--- src/rtl/status_array_reader.sv ---
// status_array_reader: read-only client of the status array. Issues tagged
// row lookups, buffers tagged responses in an in-order FIFO, decodes per-block
// valid bits and flags out-of-sequence response tags. Credits bound the total
// number of in-flight plus buffered responses, because the array cannot be
// back-pressured.
module status_array_reader #(
  parameter int TAG_WIDTH  = 2,
  parameter int ADDR_WIDTH = 6,
  parameter int NUM_BLOCKS = 4,
  parameter int STATUS_W   = 2,
  parameter int VALID_BIT  = 0,
  parameter int DEPTH      = 4,
  parameter int ROW_WIDTH  = NUM_BLOCKS * STATUS_W
) (
  input  logic                  clk,
  input  logic                  arst_n,
  input  logic                  i_halt,
  input  logic                  i_init_complete,
  input  logic [ADDR_WIDTH-1:0] i_req_addr,
  input  logic                  i_req_valid,
  output logic                  o_req_ready,
  output logic [TAG_WIDTH-1:0]  o_sa_tag,
  output logic [ADDR_WIDTH-1:0] o_sa_addr,
  output logic [ROW_WIDTH-1:0]  o_sa_data,
  output logic                  o_sa_wen,
  output logic [NUM_BLOCKS-1:0] o_sa_wmask,
  output logic                  o_sa_valid,
  input  logic                  i_sa_ready,
  input  logic [TAG_WIDTH-1:0]  i_sa_tag,
  input  logic [ROW_WIDTH-1:0]  i_sa_data,
  input  logic                  i_sa_valid,
  output logic [TAG_WIDTH-1:0]  o_rsp_tag,
  output logic [ROW_WIDTH-1:0]  o_rsp_data,
  output logic [NUM_BLOCKS-1:0] o_rsp_vbits,
  output logic                  o_rsp_valid,
  input  logic                  i_rsp_ready,
  output logic                  o_tag_error
);

  localparam int PTR_W = $clog2(DEPTH);
  localparam int CRD_W = $clog2(DEPTH + 1);

  // Issue side
  logic                  r_sa_valid;
  logic [ADDR_WIDTH-1:0] r_sa_addr;
  logic [TAG_WIDTH-1:0]  r_sa_tag;
  logic [TAG_WIDTH-1:0]  r_issue_cnt;
  logic [CRD_W-1:0]      r_credits;

  // Response side; pointers carry one extra wrap bit to tell full from empty
  logic [TAG_WIDTH-1:0]                 r_exp_cnt;
  logic                                 r_tag_error;
  logic [PTR_W:0]                       r_wptr;
  logic [PTR_W:0]                       r_rptr;
  logic [DEPTH-1:0][TAG_WIDTH-1:0]      r_mem_tag;
  logic [DEPTH-1:0][ROW_WIDTH-1:0]      r_mem_data;

  logic w_accept;
  logic w_sa_fire;
  logic w_wr;
  logic w_pop;
  logic w_empty;
  logic w_full;

  assign w_empty = (r_wptr == r_rptr);
  assign w_full  = (r_wptr[PTR_W] != r_rptr[PTR_W]) &&
                   (r_wptr[PTR_W-1:0] == r_rptr[PTR_W-1:0]);

  assign o_req_ready = i_init_complete & ~i_halt & (r_credits < CRD_W'(DEPTH)) &
                       (~r_sa_valid | i_sa_ready);
  assign w_accept  = i_req_valid & o_req_ready;
  assign w_sa_fire = r_sa_valid & i_sa_ready & ~i_halt;
  // Array has no back-pressure: responses land whenever not stalled
  assign w_wr      = i_sa_valid & ~i_halt;
  // Pop looks at registered pointers only, so a write never bypasses to the head
  assign w_pop     = ~w_empty & i_rsp_ready & ~i_halt;

  assign o_sa_valid = r_sa_valid;
  assign o_sa_addr  = r_sa_addr;
  assign o_sa_tag   = r_sa_tag;
  assign o_sa_data  = '0;
  assign o_sa_wen   = 1'b0;
  assign o_sa_wmask = '0;

  assign o_rsp_valid = ~w_empty;
  assign o_rsp_tag   = r_mem_tag[r_rptr[PTR_W-1:0]];
  assign o_rsp_data  = r_mem_data[r_rptr[PTR_W-1:0]];
  assign o_tag_error = r_tag_error;

  // Valid flag of each block pulled out of the head row
  for (genvar b = 0; b < NUM_BLOCKS; b++) begin : g_vbits
    assign o_rsp_vbits[b] = o_rsp_data[b*STATUS_W + VALID_BIT];
  end

  // Request register toward the array: load on accept, drop once taken
  always_ff @(posedge clk or negedge arst_n) begin
    if (!arst_n) begin
      r_sa_valid  <= 1'b0;
      r_sa_addr   <= '0;
      r_sa_tag    <= '0;
      r_issue_cnt <= '0;
    end else if (w_accept) begin
      r_sa_valid  <= 1'b1;
      r_sa_addr   <= i_req_addr;
      r_sa_tag    <= r_issue_cnt;
      r_issue_cnt <= r_issue_cnt + 1'b1;
    end else if (w_sa_fire) begin
      r_sa_valid  <= 1'b0;
    end
  end

  // Credits: one per accepted request, returned when its response is popped
  always_ff @(posedge clk or negedge arst_n) begin
    if (!arst_n) begin
      r_credits <= '0;
    end else if (w_accept && !w_pop) begin
      r_credits <= r_credits + 1'b1;
    end else if (!w_accept && w_pop) begin
      r_credits <= r_credits - 1'b1;
    end
  end

  // Response FIFO storage, write pointer and sticky tag-sequence check
  always_ff @(posedge clk or negedge arst_n) begin
    if (!arst_n) begin
      r_mem_tag   <= '0;
      r_mem_data  <= '0;
      r_wptr      <= '0;
      r_exp_cnt   <= '0;
      r_tag_error <= 1'b0;
    end else if (w_wr) begin
      r_mem_tag[r_wptr[PTR_W-1:0]]  <= i_sa_tag;
      r_mem_data[r_wptr[PTR_W-1:0]] <= i_sa_data;
      r_wptr    <= r_wptr + 1'b1;
      r_exp_cnt <= r_exp_cnt + 1'b1;
      if (i_sa_tag != r_exp_cnt) r_tag_error <= 1'b1;
    end
  end

  // Read pointer advances on pop
  always_ff @(posedge clk or negedge arst_n) begin
    if (!arst_n) begin
      r_rptr <= '0;
    end else if (w_pop) begin
      r_rptr <= r_rptr + 1'b1;
    end
  end

  // Credits should make overflow impossible; catch a misbehaving array
  a_no_overflow: assert property (@(posedge clk) disable iff (!arst_n) !(w_wr && w_full));

endmodule

--- config.mk ---
export PLATFORM = ihp-sg13g2
export DESIGN_NAME = status_array_reader
export DESIGN_NICKNAME = d
export VERILOG_FILES = /design/src/rtl/status_array_reader.sv
export SDC_FILE = /design/constraint.sdc
export NUM_CORES = 1
export LEC_CHECK = 0
export BUFFER_PORTS_ARGS = -buffer_cell sg13g2_buf_4
export CAP_MARGIN = 20
export CORE_MARGIN = 20
export CORE_UTILIZATION = 38
export DETAILED_ROUTE_END_ITERATION = 6
export PLACE_DENSITY = 0.65
export SETUP_SLACK_MARGIN = 0.02
export SYNTH_ARGS = -nofsm -noshare
export SYNTH_HDL_FRONTEND = slang
export SYNTH_SLANG_ARGS = --single-unit
--- constraint.sdc ---
create_clock -name clk -period 1.2 [get_ports clk]
set_input_delay 0.12 -clock clk [delete_from_list [all_inputs] [get_ports clk]]
set_output_delay 0.12 -clock clk [all_outputs]
set_load 0.01 [all_outputs]
==> reports/qor.txt, run 1 <==
Tcrit/Tclk final: 93.2%
Congestion Overflow GR: 0
Worst slew margin: 90.2%
Die Area: 24500 um2
Final setup vio count: 0
DR vias/cell: 5.76
Number of global-route vias before repair: 1973
Start point of the critical path: r_rptr[0]
Final core occ: 50.7%
Final Slew Violations: 0
Clock Sinks: 63
H-tree depth: 4
Clock buffer depth: 2
Worst-path clk slew: 0.03 ns
Leakage: 463 nW
Row Count: 30
R2R cell count: 6
Slew @ Worst Pin: 0.245 ns
N_taps: 0
Post-Syn Instances: 203
CTS Root Cell: buf_4
PortBufs: 49
Crit-path cells: buf_8 -> mux4_1 -> buf_4
Drt initial violations: 37
Clock skew: 0.00197 ns
Die width: 157 um
Synth Area per Inst: 25.4 um2
Post-synthesis sequential area ratio: 59.8%
Status: complete, but fails checks
First-pass GRT wire length: 13400 um
Largest net degree at the start of global routing: 17
Min-delay worst type: in2reg
DR DRC count: 0
CTS Buf Count: 17
Yosys reg bits: 63
Initial Utilization: 39.2%
Ys Warns: 1
Commonest non-fill, non-tap cell in the layout: dfrbpq_1
Share of the synthesized area in the top cell type: 59.8%
CP Class: reg2out
Fin. Hold Viols: 0
Average wire per standard cell: 29.3 um
Failing checks: fanout limit
Area contributors post-synth: dfrbpq_1, mux2_1, mux4_1
Hold Path Depth: 3
IO Pins: 63
Max-fanout violation count: 1
Max stage delay on crit path: 0.25 ns
CTS tree: built
Hold Path Origin: i_halt
GP Congestion: 0.532
Post-route antenna net violation count: 0
Setup TNS: 0 ns
Initial antenna violation count: 0
PwrDens: 1330 nW/um2
Final hold slack: 0.0155 ns
Fraction of layout instances using a drive strength above 1: 27.2%
Highest clock rate: 0.894 GHz
Nets: 326
ANT cells: 0
Max-cap violations: 0
Most frequent cells in the layout: dfrbpq_1, buf_4, mux2_1, buf_8, dlygate4sd3_1
P&R area growth vs syn: 29.4%
Die Y: 157 um
Critical path fanouts, max: 6
Fin crit period: 1.12 ns
Req. time, crit path: 1.08 ns
Clock latency at the later pin of the worst-skew pair: 0.33 ns
Total Routed Length: 8810 um
Total track usage: 5.15%
Worst Setup Start Kind: flop
Mapped Area: 5160 um2
DP HPWL: 6600 um
TritonRoute pass-1 iters: 4
CP arrival: 1.00 ns
Worst r2r src: r_wptr[1]
RSZ-0062 raised after global routing: false
Synth area leader: dfrbpq_1
Crit path max-delay cell type: mux4_1
Peak VDD IR: 8620 uV
CP endpoint kind: primary output
CORE AREA: 13200 um2
Synth cell types: 23
Via Count: 1734
[layer usage]
layer | wire, um | up-vias | global-route usage [%]
Metal1 | - | 943 | -
Metal2 | 4610 | 773 | 12.3
Metal3 | 4130 | 18 | 8.70
Metal4 | 56 | 0 | 0
Metal5 | 0 | - | 0
[per-stage QoR]
step / setup slack, ns / instances / power [mW] / area (um2)
2_1_floorplan: 0.158 / 215 / 6.12 / 5250
3_3_place_gp: 0.123 / 265 / 7.19 / 5950
3_5_place_dp: 0.100 / 265 / 7.23 / 5950
4_1_cts: 0.0232 / 301 / 8.92 / 6660
5_1_grt: 0.0183 / 301 / 9.26 / 6680
6_report: 0.0820 / 301 / 8.85 / 6680
[worst max-delay path: cells and delay by family (launching register included)]
kind / cells / cell delay (ns)
flip-flops: 1 / 0.21
buffers and inverters: 2 / 0.20
multiplexers: 1 / 0.25
[synth_stat cells]
cell type,instances
nand3_1,3
a21oi_1,1
inv_1,3
mux2_1,49
buf_1,18
buf_2,5
mux4_1,10
xor2_1,3
xnor2_1,15
nor2b_1,4
nor2_1,3
nand2b_1,5
nand3b_1,1
nand2_2,1
buf_8,1
nand4_1,2
and3_1,1
dfrbpq_1,63
buf_4,1
nand2_1,6
tielo,1
nor3_1,3
o21ai_1,4
[worst paths after layout]
kind / slack (ns) / endpoint
worst max-delay path: 0.08 / o_rsp_data[6]
worst min-delay path: 0.02 / o_sa_valid
worst max register to register: 0.18 / r_credits[1]
worst min register to register: 0.28 / r_issue_cnt[0]
max in group asynchronous: 0.43 / r_mem_data[19]
min in group asynchronous: 0.37 / r_issue_cnt[1]
[cell families after synthesis]
group	after synthesis	synth area share, %
buf+inv	28	4.47
compound gates	5	0.879
mux	59	24.6
other cells	1	0.141
flops	63	59.8
simple gates	29	5.03
xor+xnor	18	5.06
[state kept, by name, summed over array words and instances (netlist names)]
name         count
r_issue_cnt      2
o_tag_error      1
r_credits        3
o_sa_valid       1
r_wptr           3
r_rptr           3
o_sa_tag         2
o_sa_addr        6
r_mem_data      32
r_exp_cnt        2
r_mem_tag        8
[final cells by class]
type | instances | area, um2
fill | 702 | 6500
sequential | 63 | 3090
multi-input combinational | 111 | 1840
timing repair buffer | 93 | 1240
clock buffer | 17 | 392
tie | 13 | 94.3
inverter | 3 | 16.3
clock inverter | 1 | 5.44
[repair_timing]
| action | 4_1_cts | 5_1_grt |
|---|---|---|
| hold endpoints to repair | 43 | 0 |
| pin swaps | 1 | 1 |
| setup endpoints to repair | 15 | 15 |
| setup buffers | 1 | 0 |
| resized for setup | 6 | 5 |
| hold buffers | 17 | 0 |
[where the power goes]
group	switching [mW]	total [mW]	internal [mW]
combinational	0.893	2.63	1.73
clock	0.562	1.57	1.00
sequential	0.415	4.66	4.24
total	1.87	8.85	6.98
Note: power is estimated with default switching activity, not from simulation.
==> run 2: changes to the inputs <==
Settings changed: BUFFER_PORTS_ARGS -buffer_cell sg13g2_buf_4 to default, CORE_UTILIZATION 38 to 24, DONT_BUFFER_PORTS from default to 1, PLACE_DENSITY 0.65 to 0.43.
==> reports/qor.txt, run 2 (same netlist as run 1, synthesis figures left out) <==
IO Pins: 63 (unchanged)
Worst Setup Start Kind: flop (unchanged)
Max-cap violations: 0 (unchanged)
Critical path fanouts, max: 7 (was 6)
Metal4 Use GR: 0.0130% (was 0%)
Tcrit/Tclk final: 91.1% (was 93.2%)
Hold Path Depth: 2 (was 3)
PortBufs: 0 (was 49)
Setup TNS: 0 ns (unchanged)
RSZ-0062 raised after global routing: false (unchanged)
FILL cells: 1322 (was 702)
Reg2Reg Setup Slack: 0.19 ns (was 0.18 ns)
Die Area: 34800 um2 (was 24500 um2)
ANT cells: 0 (unchanged)
Highest clock rate: 0.915 GHz (was 0.894 GHz)
Worst slew margin: 68.6% (was 90.2%)
Cell family with most CP delay: buffers and inverters (was multiplexers)
Initial Utilization: 24.5% (was 39.2%)
CTS Buf Count: 17 (unchanged)
Metal3 usage: 6.75% (was 8.70%)
DP HPWL: 6250 um (was 6600 um)
Worst r2r src: r_credits[2] (was r_wptr[1])
Final Slew Violations: 0 (unchanged)
Post-route antenna net violation count: 0 (unchanged)
Fin. Hold Viols: 0 (unchanged)
Fraction of layout instances using a drive strength above 1: 11.7% (was 27.2%)
Total track usage: 3.66% (was 5.15%)
Crit-path cells: buf_4 -> buf_4 -> mux4_1 (was buf_8 -> mux4_1 -> buf_4)
Drt initial violations: 34 (was 37)
Congestion Overflow GR: 0 (unchanged)
First-pass GRT wire length: 13300 um (was 13400 um)
Initial antenna violation count: 0 (unchanged)
Bufs and invs on worst path: 2 (unchanged)
Status: complete, but fails checks (unchanged)
Die width: 187 um (was 157 um)
Clock latency at the later pin of the worst-skew pair: 0.29 ns (was 0.33 ns)
Fin crit period: 1.09 ns (was 1.12 ns)
Metal2 Usage GRT: 7.95% (was 12.3%)
Failing checks: fanout limit (unchanged)
Average wire per standard cell: 36.9 um (was 29.3 um)
TritonRoute pass-1 iters: 4 (unchanged)
DR vias/cell: 6.32 (was 5.76)
CP arrival: 0.97 ns (was 1.00 ns)
Most common cell on crit path: buf_4
Req. time, crit path: 1.08 ns (about the same)
Clock buffer depth: 2 (unchanged)
Total Routed Length: 9120 um (was 8810 um)
PwrDens: 1470 nW/um2 (was 1330 nW/um2)
CORE AREA: 21000 um2 (was 13200 um2)
Max stage delay on crit path: 0.21 ns (was 0.25 ns)
RR Endpoint: o_sa_addr[5] (was r_credits[1])
Metal2 Routed Length: 4510 um (was 4610 um)
R2R cell count: 4 (was 6)
GP Congestion: 0.533 (was 0.532)
Most frequent cells in the layout: dfrbpq_1, mux2_1, dlygate4sd3_1, buf_16, xnor2_1 (was dfrbpq_1, buf_4, mux2_1, buf_8, dlygate4sd3_1)
Clock skew: 0.00328 ns (was 0.00197 ns)
Via Count: 1561 (was 1734)
DR DRC count: 0 (unchanged)
Final hold slack: 0.0178 ns (was 0.0155 ns)
Min-delay worst type: in2reg (unchanged)
CP endpoint kind: primary output (unchanged)
Number of global-route vias before repair: 1805 (was 1973)
P&R area growth vs syn: 22.4% (was 29.4%)
Peak VDD IR: 13200 uV (was 8620 uV)
Commonest non-fill, non-tap cell in the layout: dfrbpq_1 (unchanged)
Final setup vio count: 0 (unchanged)
CP Class: reg2out (unchanged)
Clock Sinks: 63 (unchanged)
Slew @ Worst Pin: 0.787 ns (was 0.245 ns)
CTS Root Cell: buf_8 (was buf_4)
DR WL Metal4: 41 um (was 56 um)
Worst-path clk slew: 0.03 ns (about the same)
CTS tree: built (unchanged)
N_taps: 0 (unchanged)
Nets: 272 (was 326)
Hold EP: r_exp_cnt[0] (was o_sa_valid)
Max FFs per register: 32 (unchanged)
H-tree depth: 4 (unchanged)
Top reg by flops: r_mem_data (unchanged)
Row Count: 38 (was 30)
Routed wl Metal3: 4570 um (was 4130 um)
Leakage: 976 nW (was 463 nW)
GR peak layer: Metal2 (unchanged)
Die Y: 187 um (was 157 um)
Largest net degree at the start of global routing: 64 (was 17)
Max-fanout violation count: 4 (was 1)
Tot Pwr: 9.30 mW (was 8.85 mW)
Hold Path Origin: i_sa_valid (was i_halt)
Crit path max-delay cell type: mux4_1 (unchanged)
run 2: cell count changes in the layout (fill, tap and decap cells not counted), sizes merged:
cell and change:
buf -58, dlygate4sd3 +4
run 2: layout make-up:
class / instances / area (um2) / area share (%)
Sequential cell: 63 / 3090 / 48.9
Timing Repair Buffer: 39 / 528 / 8.36
Clock inverter: 1 / 5.44 / 0.0862
Multi-Input combinational cell: 111 / 1840 / 29.1
Clock buffer: 17 / 749 / 11.9
Inverter: 3 / 16.3 / 0.258
Tie cell: 13 / 94.3 / 1.49
run 2: worst reg2reg max path, stage by stage, from the launching register on:
cell	delay, ns
dfrbpq_1	0.21
nor2b_1	0.11
and3_1	0.24
buf_2	0.16
mux2_1	0.17
run 2: routing by layer:
layer	vias up	part of all wire, %
Metal5	-	0
Metal4	0	0.45
Metal3	6	50
Metal2	719	49
Metal1	836	-
run 2: what timing repair did:
item | CTS | global route
setup buffers | 0 | 2
endpoints found under the hold margin | 77 | 26
cloned | 0 | 0
gates resized for setup | 5 | 3
pin swaps | 0 | 0
hold buffers | 18 | 3
setup endpoints to repair | 12 | 11
run 2: metrics by stage:
stage	cells	cell area, um2	util [%]	setup WS (ns)
final	247	6320	30.0	0.107
after global routing	247	6320	30.0	0.0327
after CTS	242	6230	29.6	0.0295
after detailed placement	206	5170	24.6	0.0975
after global placement	206	5170	24.6	0.108
after floorplan	215	5250	-	0.158
run 2: power breakdown:
part | switching, mW | total, mW | internal, mW
clock network | 0.730 | 2.72 | 1.99
logic | 0.730 | 1.90 | 1.17
registers | 0.439 | 4.68 | 4.24
total | 1.90 | 9.30 | 7.40
run 2: how the worst max path moves through the flow:
stage	startpoint	to	slack, ns	cells past startpoint
after floorplan	r_rptr[0]	r_credits[1]	0.16	6
after global placement	i_sa_valid	r_mem_data[9]	0.11	5
after detailed placement	i_sa_valid	r_mem_data[9]	0.1	5
after CTS	r_rptr[1]	o_rsp_vbits[2]	0.03	3
after global routing	r_rptr[1]	o_rsp_vbits[2]	0.03	3
final	r_rptr[1]	o_rsp_vbits[2]	0.11	3
==> run 3: changes to the inputs <==
Settings changed: CELL_PAD_IN_SITES_DETAIL_PLACEMENT from default to 1, CELL_PAD_IN_SITES_GLOBAL_PLACEMENT from default to 1, CTS_BUF_LIST from default to sg13g2_buf_8, PLACE_DENSITY 0.43 to 0.48.
==> reports/qor.txt, run 3 (same netlist as run 1, synthesis figures left out) <==
Status: complete, but fails checks (unchanged)
Failing checks: fanout limit (unchanged)
Req. time, crit path: 1.08 ns (about the same)
Total track usage: 3.82% (was 3.66%)
Start point of the critical path: r_wptr[1] (was r_rptr[1])
Row Count: 38 (unchanged)
DP HPWL: 6450 um (was 6250 um)
Post-CTS Setup Bufs: 0 (unchanged)
Setup WS pre-CTS: 0.107 ns (was 0.0975 ns)
CTS tree: built (unchanged)
CP Class: reg2out (unchanged)
H-tree depth: 4 (unchanged)
PortBufs: 0 (unchanged)
Max FFs per register: 32 (unchanged)
CTS Root Cell: buf_8 (unchanged)
Fraction of layout instances using a drive strength above 1: 11.1% (was 11.7%)
RR Endpoint: r_credits[2] (was o_sa_addr[5])
Most frequent cells in the layout: dfrbpq_1, mux2_1, buf_8, xnor2_1, tielo (was dfrbpq_1, mux2_1, dlygate4sd3_1, buf_16, xnor2_1)
CTS Buf Count: 17 (unchanged)
Die Area: 34800 um2 (unchanged)
P&R area growth vs syn: 9.25% (was 22.4%)
Congestion Overflow GR: 0 (unchanged)
GP Congestion: 0.522 (was 0.533)
Tot Pwr: 8.11 mW (was 9.30 mW)
R2R cell count: 6 (was 4)
N_taps: 0 (unchanged)
Die width: 187 um (unchanged)
Post-route antenna net violation count: 0 (unchanged)
IO Pins: 63 (unchanged)
Clock buffer depth: 2 (unchanged)
Die Y: 187 um (unchanged)
Metal2 Routed Length: 4070 um (was 4510 um)
CP endpoint kind: primary output (unchanged)
Nets: 250 (was 272)
DR vias/cell: 6.70 (was 6.32)
Final setup vio count: 0 (unchanged)
Top reg by flops: r_mem_data (unchanged)
CORE AREA: 21000 um2 (unchanged)
Min-delay worst type: in2async (was in2reg)
Worst r2r src: r_wptr[1] (was r_credits[2])
Initial Utilization: 24.5% (unchanged)
Max-cap violations: 0 (unchanged)
Fin area: 5640 um2 (was 6320 um2)
Via Count: 1507 (was 1561)
DR WL Metal4: 0 um (was 41 um)
PwrDens: 1440 nW/um2 (was 1470 nW/um2)
Clock latency at the later pin of the worst-skew pair: 0.22 ns (was 0.29 ns)
Slew @ Worst Pin: 0.242 ns (was 0.787 ns)
DR DRC count: 0 (unchanged)
CP arrival: 0.95 ns (was 0.97 ns)
ANT cells: 0 (unchanged)
Worst-path clk slew: 0.03 ns (about the same)
Placement Cell Area: 5150 um2 (was 5170 um2)
Reg2Reg Setup Slack: 0.14 ns (was 0.19 ns)
Leakage: 981 nW (was 976 nW)
TritonRoute pass-1 iters: 3 (was 4)
First-pass GRT wire length: 13700 um (was 13300 um)
Highest clock rate: 0.934 GHz (was 0.915 GHz)
RSZ-0062 raised after global routing: false (unchanged)
Worst slew margin: 90.4% (was 68.6%)
Initial antenna violation count: 0 (unchanged)
Setup crit end: o_rsp_valid (was o_rsp_vbits[2])
Fin crit period: 1.07 ns (was 1.09 ns)
Drt initial violations: 37 (was 34)
Number of global-route vias before repair: 1851 (was 1805)
Setup TNS: 0 ns (unchanged)
Tcrit/Tclk final: 89.2% (was 91.1%)
Largest net degree at the start of global routing: 64 (unchanged)
Worst Setup Start Kind: flop (unchanged)
Total Routed Length: 9260 um (was 9120 um)
Fin. Hold Viols: 0 (unchanged)
Setup ws final: 0.129 ns (was 0.107 ns)
Commonest non-fill, non-tap cell in the layout: dfrbpq_1 (unchanged)
Average wire per standard cell: 41.1 um (was 36.9 um)
Critical path fanouts, max: 5 (was 7)
Final Slew Violations: 0 (unchanged)
Routed wl Metal3: 5190 um (was 4570 um)
Clock skew: 0.00217 ns (was 0.00328 ns)
Peak VDD IR: 10300 uV (was 13200 uV)
Final core occ: 26.8% (was 30.0%)
Max-fanout violation count: 1 (was 4)
Clock Sinks: 63 (unchanged)
==> run 3: cell types whose count changed in the layout (fill, tap and decap cells not counted) <==
cell / change
buf_16: -16
buf_2: -1
buf_4: -4
buf_8: +18
dfrbpq_1: +1
dfrbpq_2: -1
dlygate4sd3_1: -19
==> run 3: power by group <==
group	switching [mW]	total (mW)	internal (mW)
Sequential	0.439	4.68	4.24
Combinational	0.701	1.82	1.12
Clock	0.588	1.62	1.03
==> run 3: how the worst min path moves through the flow <==
stage	endpoint	slack, ns	cells after the start
after CTS	r_mem_data[30]	0.01	1
after detailed placement	o_sa_addr[0]	0.25	1
after global placement	o_sa_addr[3]	0.25	0
final	r_issue_cnt[0]	0.008	0
after global routing	r_mem_data[30]	0.004	1
after floorplan	o_sa_addr[0]	0.22	0
==> run 3: worst max-delay path, cell delays in order, from the launching register on <==
cell and delay [ns]:
dfrbpq_1 0.23, xnor2_1 0.12, nand3_1 0.23, buf_1 0.16
==> run 3: what timing repair did <==
action	in CTS	in global routing
gates resized for setup	5	2
hold buffers	0	2
hold endpoints to repair	0	4
endpoints found under the setup margin	12	10
==> run 3: stage by stage <==
stage	hold WS, ns	cells
2_1_floorplan	0.217	215
3_3_place_gp	0.251	205
3_5_place_dp	0.252	205
4_1_cts	0.0126	223
5_1_grt	0.00362	225
6_report	0.00767	225
==> run 3: final cells by class <==
type                       instances  area [um2]
fill                            1446       15400
sequential                        63        3090
multi-input combinational        111        1840
clock buffer                      17         401
timing repair buffer              17         198
tie                               13        94.3
inverter                           3        16.3
clock inverter                     1        5.44
==> run 3: layer usage <==
layer | part of all wire (%) | GRT usage (%)
Metal4 | 0 | 0
Metal3 | 56 | 7.86
Metal2 | 44 | 7.29
Metal5 | 0 | 0
